--- src/rtl/stopwatch_pkg.sv ---
// Shared types and constants for the stopwatch controller slice.
// State encoding, BCD digit width and per-digit modulus values.
package stopwatch_pkg;

  typedef enum logic [1:0] {
    IDLE   = 2'd0,
    RUN    = 2'd1,
    LAP    = 2'd2,
    PAUSED = 2'd3
  } sw_state_e;

  localparam int BCD_W   = 4;
  localparam int MOD_TEN = 10;
  localparam int MOD_SIX = 6;
  localparam int N_DIG   = 6;

endpackage

--- src/rtl/stopwatch_controller_digit.sv ---
// One BCD digit of the time chain with a fixed step per increment.
// Ports: clk, reset_n (sync, low), clr, inc, q (digit), carry (would roll).
module bcd_digit_counter #(
  parameter int MODULUS = 10,
  parameter int STEP    = 1
) (
  input  logic       clk,
  input  logic       reset_n,
  input  logic       clr,
  input  logic       inc,
  output logic [3:0] q,
  output logic       carry
);

  localparam logic [4:0] MOD5 = 5'(MODULUS);
  localparam logic [4:0] STP5 = 5'(STEP);

  logic [4:0] sum;

  assign sum = {1'b0, q} + STP5;

  // carry reports that the next increment would roll this digit over;
  // it does not depend on inc, so the parent can look ahead without a loop
  assign carry = (sum >= MOD5);

  always_ff @(posedge clk) begin
    if (!reset_n) begin
      q <= '0;
    end else if (clr) begin
      q <= '0;
    end else if (inc) begin
      q <= carry ? 4'(sum - MOD5) : sum[3:0];
    end
  end

endmodule

--- src/rtl/stopwatch_controller.sv ---
// Stopwatch control FSM and MM:SS.cc BCD counter with lap freeze.
// Ports: CLK_50MHz, reset_n, tick_100hz, two button pulses; status + 6 digits.
module stopwatch_controller
  import stopwatch_pkg::*;
#(
  parameter int SATURATE    = 0,
  parameter int CS_PER_TICK = 1
) (
  input  logic       CLK_50MHz,
  input  logic       reset_n,
  input  logic       tick_100hz,
  input  logic       btn_start_stop,
  input  logic       btn_lap_clear,
  output logic       running,
  output logic       lap_active,
  output logic       overflow,
  output logic [3:0] min_tens,
  output logic [3:0] min_ones,
  output logic [3:0] sec_tens,
  output logic [3:0] sec_ones,
  output logic [3:0] cs_tens,
  output logic [3:0] cs_ones
);

  localparam logic SAT = (SATURATE != 0);

  sw_state_e state_q, state_d;

  logic [N_DIG-1:0]            wrap;
  logic [N_DIG-1:0]            en;
  logic [N_DIG-1:0][BCD_W-1:0] live;
  logic [N_DIG-1:0][BCD_W-1:0] lap_q;
  logic [N_DIG-1:0][BCD_W-1:0] disp;

  logic ss, lc, adv, hit, sat_hit, en0;
  logic clr_cnt, lap_load;

  // start_stop has priority over lap_clear
  assign ss = btn_start_stop;
  assign lc = btn_lap_clear & ~btn_start_stop;

  assign adv     = tick_100hz &
                   ((state_q == RUN) | (state_q == LAP));
  // every digit at its last value: this tick leaves 59:59.99
  assign hit     = adv & (&wrap);
  assign sat_hit = SAT & hit;
  assign en0     = adv & ~sat_hit;

  for (genvar i = 0; i < N_DIG; i++) begin : g_dig
    localparam int MOD = (i == 3 || i == 5) ? MOD_SIX : MOD_TEN;
    localparam int STP = (i == 0) ? CS_PER_TICK : 1;

    if (i == 0) begin : g_en0
      assign en[i] = en0;
    end else begin : g_enn
      assign en[i] = en0 & (&wrap[i-1:0]);
    end

    bcd_digit_counter #(
      .MODULUS(MOD),
      .STEP   (STP)
    ) u_dig (
      .clk    (CLK_50MHz),
      .reset_n(reset_n),
      .clr    (clr_cnt),
      .inc    (en[i]),
      .q      (live[i]),
      .carry  (wrap[i])
    );
  end

  always_ff @(posedge CLK_50MHz) begin
    if (!reset_n) begin
      state_q <= IDLE;
    end else begin
      state_q <= state_d;
    end
  end

  always_comb begin
    state_d = state_q;
    unique case (state_q)
      IDLE: begin
        if (ss) state_d = RUN;
      end
      RUN: begin
        if (ss)      state_d = PAUSED;
        else if (lc) state_d = LAP;
      end
      LAP: begin
        if (ss)      state_d = PAUSED;
        else if (lc) state_d = RUN;
      end
      PAUSED: begin
        if (ss)      state_d = RUN;
        else if (lc) state_d = IDLE;
      end
      default: state_d = IDLE;
    endcase
    if (sat_hit) state_d = PAUSED;
  end

  always_comb begin
    running    = 1'b0;
    lap_active = 1'b0;
    unique case (state_q)
      RUN: running = 1'b1;
      LAP: begin
        running    = 1'b1;
        lap_active = 1'b1;
      end
      default: ;
    endcase
  end

  assign clr_cnt  = (state_q == PAUSED) & lc;
  assign lap_load = (state_q == RUN) & (state_d == LAP);

  always_ff @(posedge CLK_50MHz) begin
    if (!reset_n) begin
      overflow <= 1'b0;
    end else if (clr_cnt) begin
      overflow <= 1'b0;
    end else if (hit) begin
      overflow <= 1'b1;
    end
  end

  always_ff @(posedge CLK_50MHz) begin
    if (!reset_n) begin
      lap_q <= '0;
    end else if (lap_load) begin
      lap_q <= live;
    end
  end

  assign disp = lap_active ? lap_q : live;

  assign cs_ones  = disp[0];
  assign cs_tens  = disp[1];
  assign sec_ones = disp[2];
  assign sec_tens = disp[3];
  assign min_ones = disp[4];
  assign min_tens = disp[5];

endmodule

--- config.mk ---
export PLATFORM = ihp-sg13g2
export DESIGN_NAME = stopwatch_controller
export DESIGN_NICKNAME = d
export VERILOG_FILES = /design/src/rtl/stopwatch_pkg.sv /design/src/rtl/stopwatch_controller_digit.sv /design/src/rtl/stopwatch_controller.sv
export SDC_FILE = /design/constraint.sdc
export NUM_CORES = 1
export LEC_CHECK = 0
export ABC_AREA = 0
export BUFFER_PORTS_ARGS = -buffer_cell sg13g2_buf_2
export CORE_MARGIN = 17
export CORE_UTILIZATION = 30
export DETAILED_ROUTE_END_ITERATION = 12
export PLACE_DENSITY_LB_ADDON = 0.2
export SYNTH_ARGS = -nofsm -noshare
export SYNTH_HDL_FRONTEND = slang
export SYNTH_SLANG_ARGS = --single-unit
--- constraint.sdc ---
create_clock -name CLK_50MHz -period 1.2 [get_ports CLK_50MHz]
set_input_delay 0.18 -clock CLK_50MHz [delete_from_list [all_inputs] [get_ports CLK_50MHz]]
set_output_delay 0.18 -clock CLK_50MHz [all_outputs]
set_load 0.02 [all_outputs]
==> results of run 1 <==
area by class of cell:
class,count,area [µm²]
tie,51,370
multi-input combinational,239,2570
fill,1104,10200
clock inverter,5,27.2
timing repair buffer,94,1150
sequential,51,2500
clock buffer,11,145
inverter,12,65.3
cells in the mapped netlist:
master and instances:
inv_1 12, buf_8 2, nand3b_1 1, and4_1 4
xnor2_1 6, nand4_1 5, nand3_1 10, and2_1 23
nor2b_1 9, buf_4 1, nor3_1 11, or4_1 2
nand2_1 25, nor2_1 30, buf_1 17, dfrbpq_1 51
a221oi_1 4, nor4_1 1, and3_1 2, mux2_2 1
a21o_1 4, nand2b_1 7, o21ai_1 24, a22oi_1 2
a21oi_1 24, or2_1 5, or3_1 4, buf_2 3
tiehi 1, xor2_1 2, mux2_1 33
power breakdown:
group	switching [mW]	total, mW	internal [mW]
clock network	0.407	0.716	0.308
logic	0.154	0.308	0.153
registers	0.0105	2.33	2.32
metrics by stage:
| stage | cells | hold slack [ns] | utilization (%) | area [µm²] |
|---|---|---|---|---|
| floorplan | 376 | 0.277 | - | 5680 |
| global placement | 435 | 0.275 | 36.3 | 6190 |
| detailed placement | 435 | 0.279 | 36.3 | 6190 |
| CTS | 456 | 0.161 | 38.6 | 6570 |
| global route | 463 | 0.164 | 40.1 | 6830 |
| finish | 463 | 0.172 | 40.1 | 6830 |
worst reg2reg max path, delay by kind of cell, from the launching register on:
kind | cells | stage delay [ns]
AO/OA/AOI/OAI | 1 | 0.07
flip-flops | 1 | 0.21
XOR/XNOR | 1 | 0.12
buffers and inverters | 3 | 0.28
AND/OR/NAND/NOR | 3 | 0.43
layer usage:
metal	wire [µm]	share of wire, %
Metal5	0	0
Metal4	82	0.82
Metal3	4470	45
Metal2	5430	54
state kept, by name (all words and copies together), names as in the netlist:
signal	count
g_dig.u_dig.q	24
lap_q	24
state_q	2
overflow	1
worst max-delay path by stage:
stage | endpoint | from
after floorplan | g_dig[5].u_dig.q[2] | state_q[0]
after global placement | lap_q[4] | btn_lap_clear
after detailed placement | lap_q[4] | btn_lap_clear
after CTS | min_ones[1] | state_q[1]
after global routing | min_ones[1] | state_q[1]
final | min_ones[1] | state_q[1]
timing repair:
item,4_1_cts,5_1_grt
endpoints found under the setup margin,25,57
pin swaps,2,4
setup buffers,5,8
resized for setup,21,34
cell families after synthesis:
kind of cell / Yosys count / synth area share [%]
other: 1 / 0.137
xor gates and xnor gates: 8 / 2.19
DFF: 51 / 47.0
AOI/OAI and AO/OA: 58 / 10.7
muxes: 34 / 11.6
buffers and inverters: 35 / 5.22
and+or+nand+nor: 139 / 23.1
==> metrics.md, run 1 <==
| Metric | Value |
|---|---|
| Status | finished with violations |
| Failing checks | negative setup slack |
| Synth Register Bits | 51 |
| Critical path cell sequence | buf_8 -> nor2b_2 -> buf_8 -> buf_16 -> mux2_1 -> buf_8 |
| Total CTS buffers | 9 |
| NumNets Final | 463 |
| Vias in the first global route | around 2600 |
| Leading cell type in the layout, fill and taps excluded | tiehi |
| Hold path depth | 3 |
| Worst slack at placement | between 0.01 and 0.015 ns |
| HPWL Detailed | about 7500 µm |
| Worst path max stage delay | between 0.2 and 0.25 ns |
| CP Data Required Time | 1.02 ns |
| Count of boundary I/O pins | 32 |
| Core area | roughly 17000 µm² |
| Syn Inst Count | roughly 330 |
| Final setup viols | 28 |
| Yosys top cell by area | dfrbpq_1 |
| Clk buf depth | 2 |
| Largest net degree at the start of global routing | 9 |
| Reg-to-reg startpoint | state_q[1] |
| CTS Sinks | 51 |
| GR Util Metal3 | about 8% |
| Layout cell share with drive strength beyond 1 | a little under a fifth |
| Peak supply drop | 3.56 mV |
| Worst Tran Pin Value | about 0.2 ns |
| Final hold violation count | 0 |
| CTS tree | built |
| IO Port Bufs | 31 |
| First DRT Iteration DRCs | between 100 and 150 |
| Mapped Area | around 5300 µm² |
| Cells taking the most area after synthesis | dfrbpq_1, mux2_1, nor2_1 |
| Die area | between 20000 and 30000 µm² |
| # rows | 34 |
| Min-Delay Startpoint | btn_start_stop |
| TAP cells | 0 |
| CTS clock-pin slew for the worst setup and hold paths | about 0.050 ns |
| Initial Util | a little under a third |
| Max-fanout violation count | 0 |
| Via density per instance | ~5.4 |
| Fin Setup TNS | -1.58 ns |
| Power density cells | between 400 and 500 nW/µm² |
| Routed wire per std cell | ~22 µm |
| Slew margin rel. | about nine tenths |
| Clk root buf | buf_4 |
| Die H | 167 µm |
| Crit-path slowest cell | dfrbpq_2 |
| Drc violations | 0 |
| Min Clock Period, post-route | 1.29 ns |
| CP startpoint kind | flop |
| Reg2Reg Setup Slack | -0.02 ns |
| Overflow after GRT | 0 |
| Synth-to-layout area growth | 28.6% |
| Clk Latency, worst-skew pair | between 0.2 and 0.25 ns |
| Total wire length | between 9000 and 10000 µm |
| Die width | ~170 µm |
| Leak | ~670 nW |
| Reg2Reg Depth | 8 |
| RSZ-0062 raised after global routing | true |
| Cell mode on critical path | buf_8 |
| Final ANT Viol Nets | 0 |
| Worst min path class | in -> reg |
| Metal4 Use GR | 0% |
| CP arrival | roughly 1.1 ns |
| CP delay by family, top | buffers and inverters |
| Setup crit end kind | primary output |
| Synth warn | 1 |
| Vias | about 2500 |
| Post-synthesis cell type count | 31 |
| Initial DRT Pass Iterations | 4 |
| Path length in cells of the critical path | 6 |
| R2R Path End | g_dig[4].u_dig.q[3] |
| Share of the synthesized area in the top cell type | approximately 47% |
| Gr usage total | 5.02% |
| ANT cells | 0 |
| Global-route wire length before repair | between 15000 and 20000 µm |
| Max Clk Rate | 775 MHz |
| Gp weighted congestion | roughly 0.48 |
| Metal2 Usage GRT | 12.8% |
| H-tree Lvls | 3 |
| # hold bufs at CTS | 0 |
| Max-cap viol count | 0 |
| Tot Pwr | between 3 and 4 mW |
| Fin worst setup slack | -0.0897 ns |
| Fin Clk Skew | around 0.0079 ns |
| Worst Path Max Fanout | 8 |
| Commonest non-fill, non-tap cells in the layout | tiehi, dfrbpq_1, buf_1, buf_2, mux2_1 |
| Crit path kind | reg -> out |
| Crit path buffers/inverters | 4 |
| Final Cycle Share | 107% |
| Hold path endpoint | state_q[0] |
| GR peak layer | Metal2 |
| Register area share after synthesis | between 40% and 50% |
| Initial antenna violation count | 0 |
| Max-slew violation count | 0 |
| Syn avg cell area | about 16 µm² |
(Power assumes the default switching activity.)
==> run 2, diff against run 1 <==
--- a/config.mk
+++ b/config.mk
@@ -13,2 +13,3 @@
 export PLACE_DENSITY_LB_ADDON = 0.2
+export SKIP_CTS_REPAIR_TIMING = 1
 export SYNTH_ARGS = -nofsm -noshare
--- a/constraint.sdc
+++ b/constraint.sdc
@@ -3,2 +3,2 @@
 set_output_delay 0.18 -clock CLK_50MHz [all_outputs]
-set_load 0.02 [all_outputs]
+set_load 0.05 [all_outputs]
==> run 2 against run 1 <==
Compared with the run above:
- the run still ends with negative setup slack unresolved
- sequential power about the same
- first-iteration DRC count rose by 32%
- critical path depth unchanged
- critical path type unchanged
- largest cell class unchanged
==> metrics.md, run 2 (same netlist as run 1, synthesis figures left out) <==
| Metric | Value |
|---|---|
| Status | finished with violations |
| Global-route wire length before repair | 15900 µm (-1.2%) |
| Total CTS buffers | 9 (unchanged) |
| Fill cells | 1099 (-0.45%) |
| Metal4 wire length | 92 µm (+12%) |
| Max-fanout violation count | 0 (unchanged) |
| CP arrival | 1.13 ns (+0.02 ns) |
| Drc violations | 0 (unchanged) |
| Max Clk Rate | 762 MHz (-1.8%) |
| Area of the multi-input gates | 2580 µm² (about the same) |
| Synth-to-layout area growth | 30.4% |
| Fin worst setup slack | -0.113 ns (-0.0234 ns) |
| Layout cell share with drive strength beyond 1 | 16.2% (-2.2 points) |
| Worst Tran Pin Value | 0.200 ns (-0.00157 ns) |
| Clk root buf | buf_4 |
| TAP cells | 0 (unchanged) |
| Initial Util | 31.2% (unchanged) |
| Initial antenna violation count | 0 (unchanged) |
| Gp weighted congestion | 0.475 (-0.75%) |
| Max-cap viol count | 0 (unchanged) |
| Vias in the first global route | 2542 (-1.1%) |
| Power density cells | 485 nW/µm² (-1.2%) |
| Final ANT Viol Nets | 0 (unchanged) |
| Final Cycle Share | 109% (+1.9 points) |
| Clk buf depth | 2 (unchanged) |
| NumNets Final | 469 (+1.3%) |
| Clk Latency, worst-skew pair | 0.24 ns (about the same) |
| Commonest non-fill, non-tap cells in the layout | tiehi, buf_1, dfrbpq_1, mux2_1, buf_4 |
| Switching share of power | 17.1% (+0.041 points) |
| Leading cell type in the layout, fill and taps excluded | tiehi |
| Metal3 WL | 4430 µm (-0.87%) |
| CTS tree | built |
| Vias | 2510 (+0.68%) |
| Filler-free cell count of the finished design | 469 (+1.3%) |
| Routed wire per std cell | 21.0 µm (-2.7%) |
| Pint | 2.78 mW (+0.17%) |
| Min Clock Period, post-route | 1.31 ns (+0.0234 ns) |
| Combinational Power Share | 10.0% (+0.8 points) |
| Final setup viols | 24 (-14%) |
| Seq pwr share | 69.3% (-0.2 points) |
| Clock power share | 20.7% (-0.7 points) |
| Overflow after GRT | 0 (unchanged) |
| Die area | 27900 µm² (unchanged) |
| Setup crit end kind | primary output |
| Crit path kind | reg -> out |
| IO Port Bufs | 31 (unchanged) |
| Via density per instance | 5.35 (-0.61%) |
| First DRT Iteration DRCs | 133 (+32%) |
| Largest net degree at the start of global routing | 9 (unchanged) |
| CTS Sinks | 51 (unchanged) |
| Routed Metal2 length | 5320 µm (-2.2%) |
| Peak supply drop | 3.52 mV (-0.97%) |
| Fin Clk Skew | 0.00602 ns (-0.00192 ns) |
| Leak | 663 nW (-0.67%) |
| Worst slack at placement | 0.00545 ns (-0.00664 ns) |
| Count of boundary I/O pins | 32 (unchanged) |
| Fin Setup TNS | -1.88 ns (-0.294 ns) |
| H-tree Lvls | 3 (unchanged) |
| Cells after DPL | 439 (+0.92%) |
| Gr usage total | 4.94% (-0.074 points) |
| Tot Pwr | 3.36 mW (+0.22%) |
| CP startpoint kind | flop |
| Worst min path class | in -> reg |
| Die H | 167 µm (unchanged) |
| Failing checks | negative setup slack |
| CTS clock-pin slew for the worst setup and hold paths | 0.05 ns (about the same) |
| Register area | 2510 µm² (+0.15%) |
| HPWL Detailed | 7460 µm (-0.91%) |
| RSZ-0062 raised after global routing | true |
| Slew margin rel. | 92.0% (about the same) |
| Net Switching | 0.575 mW (+0.46%) |
| ANT cells | 0 (unchanged) |
| # rows | 34 (unchanged) |
| Final hold violation count | 0 (unchanged) |
| Initial DRT Pass Iterations | 4 (unchanged) |
| Max-slew violation count | 0 (unchanged) |
| Total wire length | 9850 µm (-1.4%) |
| Die width | 167 µm (unchanged) |
| Biggest regs | g_dig.u_dig.q: 24 flops, lap_q: 24 flops, state_q: 2 flops |
| Worst Path Max Fanout | 8 (unchanged) |
| Core area | 17000 µm² (unchanged) |
| CP Data Required Time | 1.02 ns (about the same) |
-- run 2: cell types whose count changed in the layout (fill, tap and decap cells not counted), sizes merged --
cell  before  now
buf      105  111
-- run 2: per-stage QoR --
step	utilization [%]	hold slack [ns]	instance area [µm²]
floorplan	-	0.277	5710
global placement	36.7	0.277	6260
detailed placement	36.7	0.280	6260
CTS	37.8	0.113	6430
global route	40.7	0.111	6930
finish	40.7	0.121	6930
-- run 2: worst max-delay path, cell delays in order (launching register included) --
cell and delay (ns):
dfrbpq_2 0.21, buf_8 0.07, nor2b_2 0.14, buf_8 0.12, buf_8 0.09, mux2_1 0.17, buf_8 0.10
-- run 2: worst paths after layout --
| check | startpoint | cells after the start | end | slack, ns |
|---|---|---|---|---|
| min reg2reg | overflow | 2 | overflow | 0.29 |
| max reg2reg | state_q[1] | 6 | g_dig[3].u_dig.q[1] | 0.06 |
| max | state_q[1] | 6 | sec_tens[0] | -0.11 |
| min | reset_n | 2 | lap_q[14] | 0.12 |
-- run 2: cell type report --
type	instances	area share [%]
clock buffer	11	2.09
clock inverter	5	0.393
inverter	12	0.943
multi-input combinational	239	37.2
sequential	51	36.2
tie	51	5.34
timing repair buffer	100	17.9
-- run 2: per-layer routing --
layer	vias to the layer above	global-route usage [%]	share of wire, %
Metal4	3	0	0.93
Metal1	1383	-	-
Metal3	28	7.91	45
Metal5	-	0	0.061
Metal2	1096	12.4	54
-- run 2: power groups by stage --
stage / combinational, mW / sequential, mW / clock (mW)
2_1_floorplan: 0.180 / 2.36 / 0
3_3_place_gp: 0.275 / 2.36 / 0
3_5_place_dp: 0.274 / 2.36 / 0
4_1_cts: 0.275 / 2.32 / 0.738
5_1_grt: 0.367 / 2.32 / 0.805
6_report: 0.337 / 2.33 / 0.694
==> run 3, diff against run 2 <==
- clock period: 1.2 -> 1.5 ns (I/O delays scaled with it)
==> run 3 against run 2 <==
Compared with the run above:
- the run now ends clean
- count of clock-buffer cells in the layout unchanged
- sequential share of layout area grew 4.2 points
- non-clock buffer count decreased by 37
- critical path depth stayed put
- via count fell by 5.3%
- clock skew is 0.0037 ns higher
==> metrics.md, run 3 (same netlist as run 1, synthesis figures left out) <==
| Metric | Value |
|---|---|
| Post-route cell area | 6200 µm² (-10%) |
| Worst slack at placement | 0.164 ns (+0.158 ns) |
| Peak supply drop | 2.80 mV (-20%) |
| Leak | 693 nW (+4.5%) |
| CTS clock-pin slew for the worst setup and hold paths | 0.05 ns (about the same) |
| CTS tree | built |
| Die width | 167 µm (unchanged) |
| Crit-path slowest cell | dfrbpq_2 |
| Largest net degree at the start of global routing | 9 (unchanged) |
| Final hold violation count | 0 (unchanged) |
| CP delay by family, top | buffers and inverters |
| Placed Area | 6010 µm² (-3.9%) |
| Crit path buffers/inverters | 4 (unchanged) |
| Status | completed |
| Synth-to-layout area growth | 16.7% |
| Cell mode on critical path | buf_2 |
| Biggest regs | g_dig.u_dig.q: 24 flops, lap_q: 24 flops, state_q: 2 flops |
| TAP cells | 0 (unchanged) |
| NumNets Final | 432 (-7.9%) |
| Core area | 17000 µm² (unchanged) |
| Hold path depth | 2 (unchanged) |
| Clk buf depth | 2 (unchanged) |
| Slew margin rel. | 87.5% (-4.5 points) |
| Max-cap viol count | 0 (unchanged) |
| Initial DRT Pass Iterations | 4 (unchanged) |
| Critical path cell sequence | nor2b_2 -> buf_8 -> buf_2 -> buf_1 -> o21ai_1 -> buf_2 |
| RSZ-0062 raised after global routing | false |
| Power density cells | 424 nW/µm² (-13%) |
| # rows | 34 (unchanged) |
| Layout cell share with drive strength beyond 1 | 11.6% (-4.6 points) |
| CP Data Required Time | 1.27 ns (+0.25 ns) |
| Fin Clk Skew | 0.00976 ns (+0.00374 ns) |
| Global-route wire length before repair | 15200 µm (-4.6%) |
| Min Clock Period, post-route | around 1.4 ns |
| Count of boundary I/O pins | 32 (unchanged) |
| Routed wire per std cell | 21.6 µm (+2.8%) |
| Worst Path Max Fanout | 7 (-1) |
| CP startpoint kind | flop |
| Total wire length | 9330 µm (-5.3%) |
| Worst Tran Pin Value | 0.313 ns (+0.113 ns) |
| Gr usage total | 4.77% (-0.18 points) |
| Metal2 Usage GRT | 11.6% (-0.75 points) |
| Reg2Reg Depth | 5 (-1) |
| Crit path kind | reg -> out |
| Total CTS buffers | 9 (unchanged) |
| Reg2Reg Setup Slack | 0.16 ns (+0.10 ns) |
| GR peak layer | Metal2 |
| Via density per instance | 5.50 (+2.9%) |
| Hold path endpoint | lap_q[11] |
| Clk Latency, worst-skew pair | 0.24 ns (about the same) |
| Fin worst setup slack | 0.141 ns (+0.254 ns) |
| HPWL Detailed | 7220 µm (-3.2%) |
| Gp weighted congestion | 0.473 (-0.40%) |
| CTS Sinks | 51 (unchanged) |
| Min-Delay Startpoint | reset_n |
| Area of the multi-input gates | 2530 µm² (-1.6%) |
| Max-slew violation count | 0 (unchanged) |
| First DRT Iteration DRCs | 105 (-21%) |
| Vias | 2378 (-5.3%) |
| Max-fanout violation count | 0 (unchanged) |
| Drc violations | 0 (unchanged) |
| Vias in the first global route | 2462 (-3.1%) |
| Leading cell type in the layout, fill and taps excluded | tiehi |
| Setup crit end kind | primary output |
| Final ANT Viol Nets | 0 (unchanged) |
| Clk root buf | buf_4 |
| Final Cycle Share | between 90% and 100% |
| Reg-to-reg startpoint | g_dig[0].u_dig.q[1] |
| Register area | 2500 µm² (-0.14%) |
| Initial Util | 31.2% (unchanged) |
| Fill cells | 1130 (+2.8%) |
| Overflow after GRT | 0 (unchanged) |
| Initial antenna violation count | 0 (unchanged) |
| ANT cells | 0 (unchanged) |
| Worst path max stage delay | 0.22 ns (about the same) |
| Metal4 Use GR | 0% (unchanged) |
| Commonest non-fill, non-tap cells in the layout | tiehi, dfrbpq_1, buf_2, mux2_1, nor2_1 |
| R2R Path End | g_dig[5].u_dig.q[2] |
| Die area | 27900 µm² (unchanged) |
| Max Clk Rate | ~740 MHz |
| H-tree Lvls | 3 (unchanged) |
| IO Port Bufs | 31 (unchanged) |
| Die H | 167 µm (unchanged) |
| CP arrival | 1.13 ns (about the same) |
| GR Util Metal3 | 7.86% (-0.049 points) |
| Final setup viols | 0 (-100%) |
| Worst min path class | in -> reg |
run 3: stage by stage:
step | util [%] | power, mW | hold slack [ns] | setup TNS [ns] | std cells
after floorplan | - | 2.04 | 0.277 | -0.153 | 376
after global placement | 35.3 | 2.09 | 0.281 | 0 | 416
after detailed placement | 35.3 | 2.09 | 0.279 | 0 | 416
after CTS | 36.3 | 2.66 | 0.150 | 0 | 432
after global routing | 36.4 | 2.73 | 0.147 | 0 | 432
final | 36.4 | 2.63 | 0.169 | 0 | 432
run 3: metal layers:
layer   routed length [µm]  share of wire (%)
Metal2                4780                 51
Metal3                4350                 47
Metal4                 198                2.1
Metal5                   0                  0
run 3: worst register-to-register path, stage delays in order, from the launching register on:
cell and delay, ns:
dfrbpq_1 0.26, or3_1 0.14, and4_1 0.24, and4_1 0.27
nand3_1 0.11, a221oi_1 0.16
run 3: worst max-delay path by stage:
stage                                   start                  end  cells after the start
final                              state_q[1]          sec_ones[0]                      6
after CTS                          state_q[1]          sec_ones[0]                      6
after global routing      g_dig[0].u_dig.q[1]  g_dig[5].u_dig.q[2]                      5
after detailed placement           tick_100hz  g_dig[5].u_dig.q[2]                      6
after global placement          btn_lap_clear            lap_q[15]                      8
after floorplan                    state_q[0]  g_dig[5].u_dig.q[2]                      7
run 3: report_power, final:
group / internal, mW / total (mW) / switching (mW)
logic: 0.0776 / 0.202 / 0.124
registers: 1.85 / 1.87 / 0.0123
clock network: 0.246 / 0.559 / 0.312
run 3: final cells by class:
cell class / count / area share, %
Inverter: 12 / 1.05
Timing Repair Buffer: 63 / 9.01
Clock inverter: 5 / 0.439
Multi-Input combinational cell: 239 / 40.9
Clock buffer: 11 / 2.34
Sequential cell: 51 / 40.3
Tie cell: 51 / 5.97
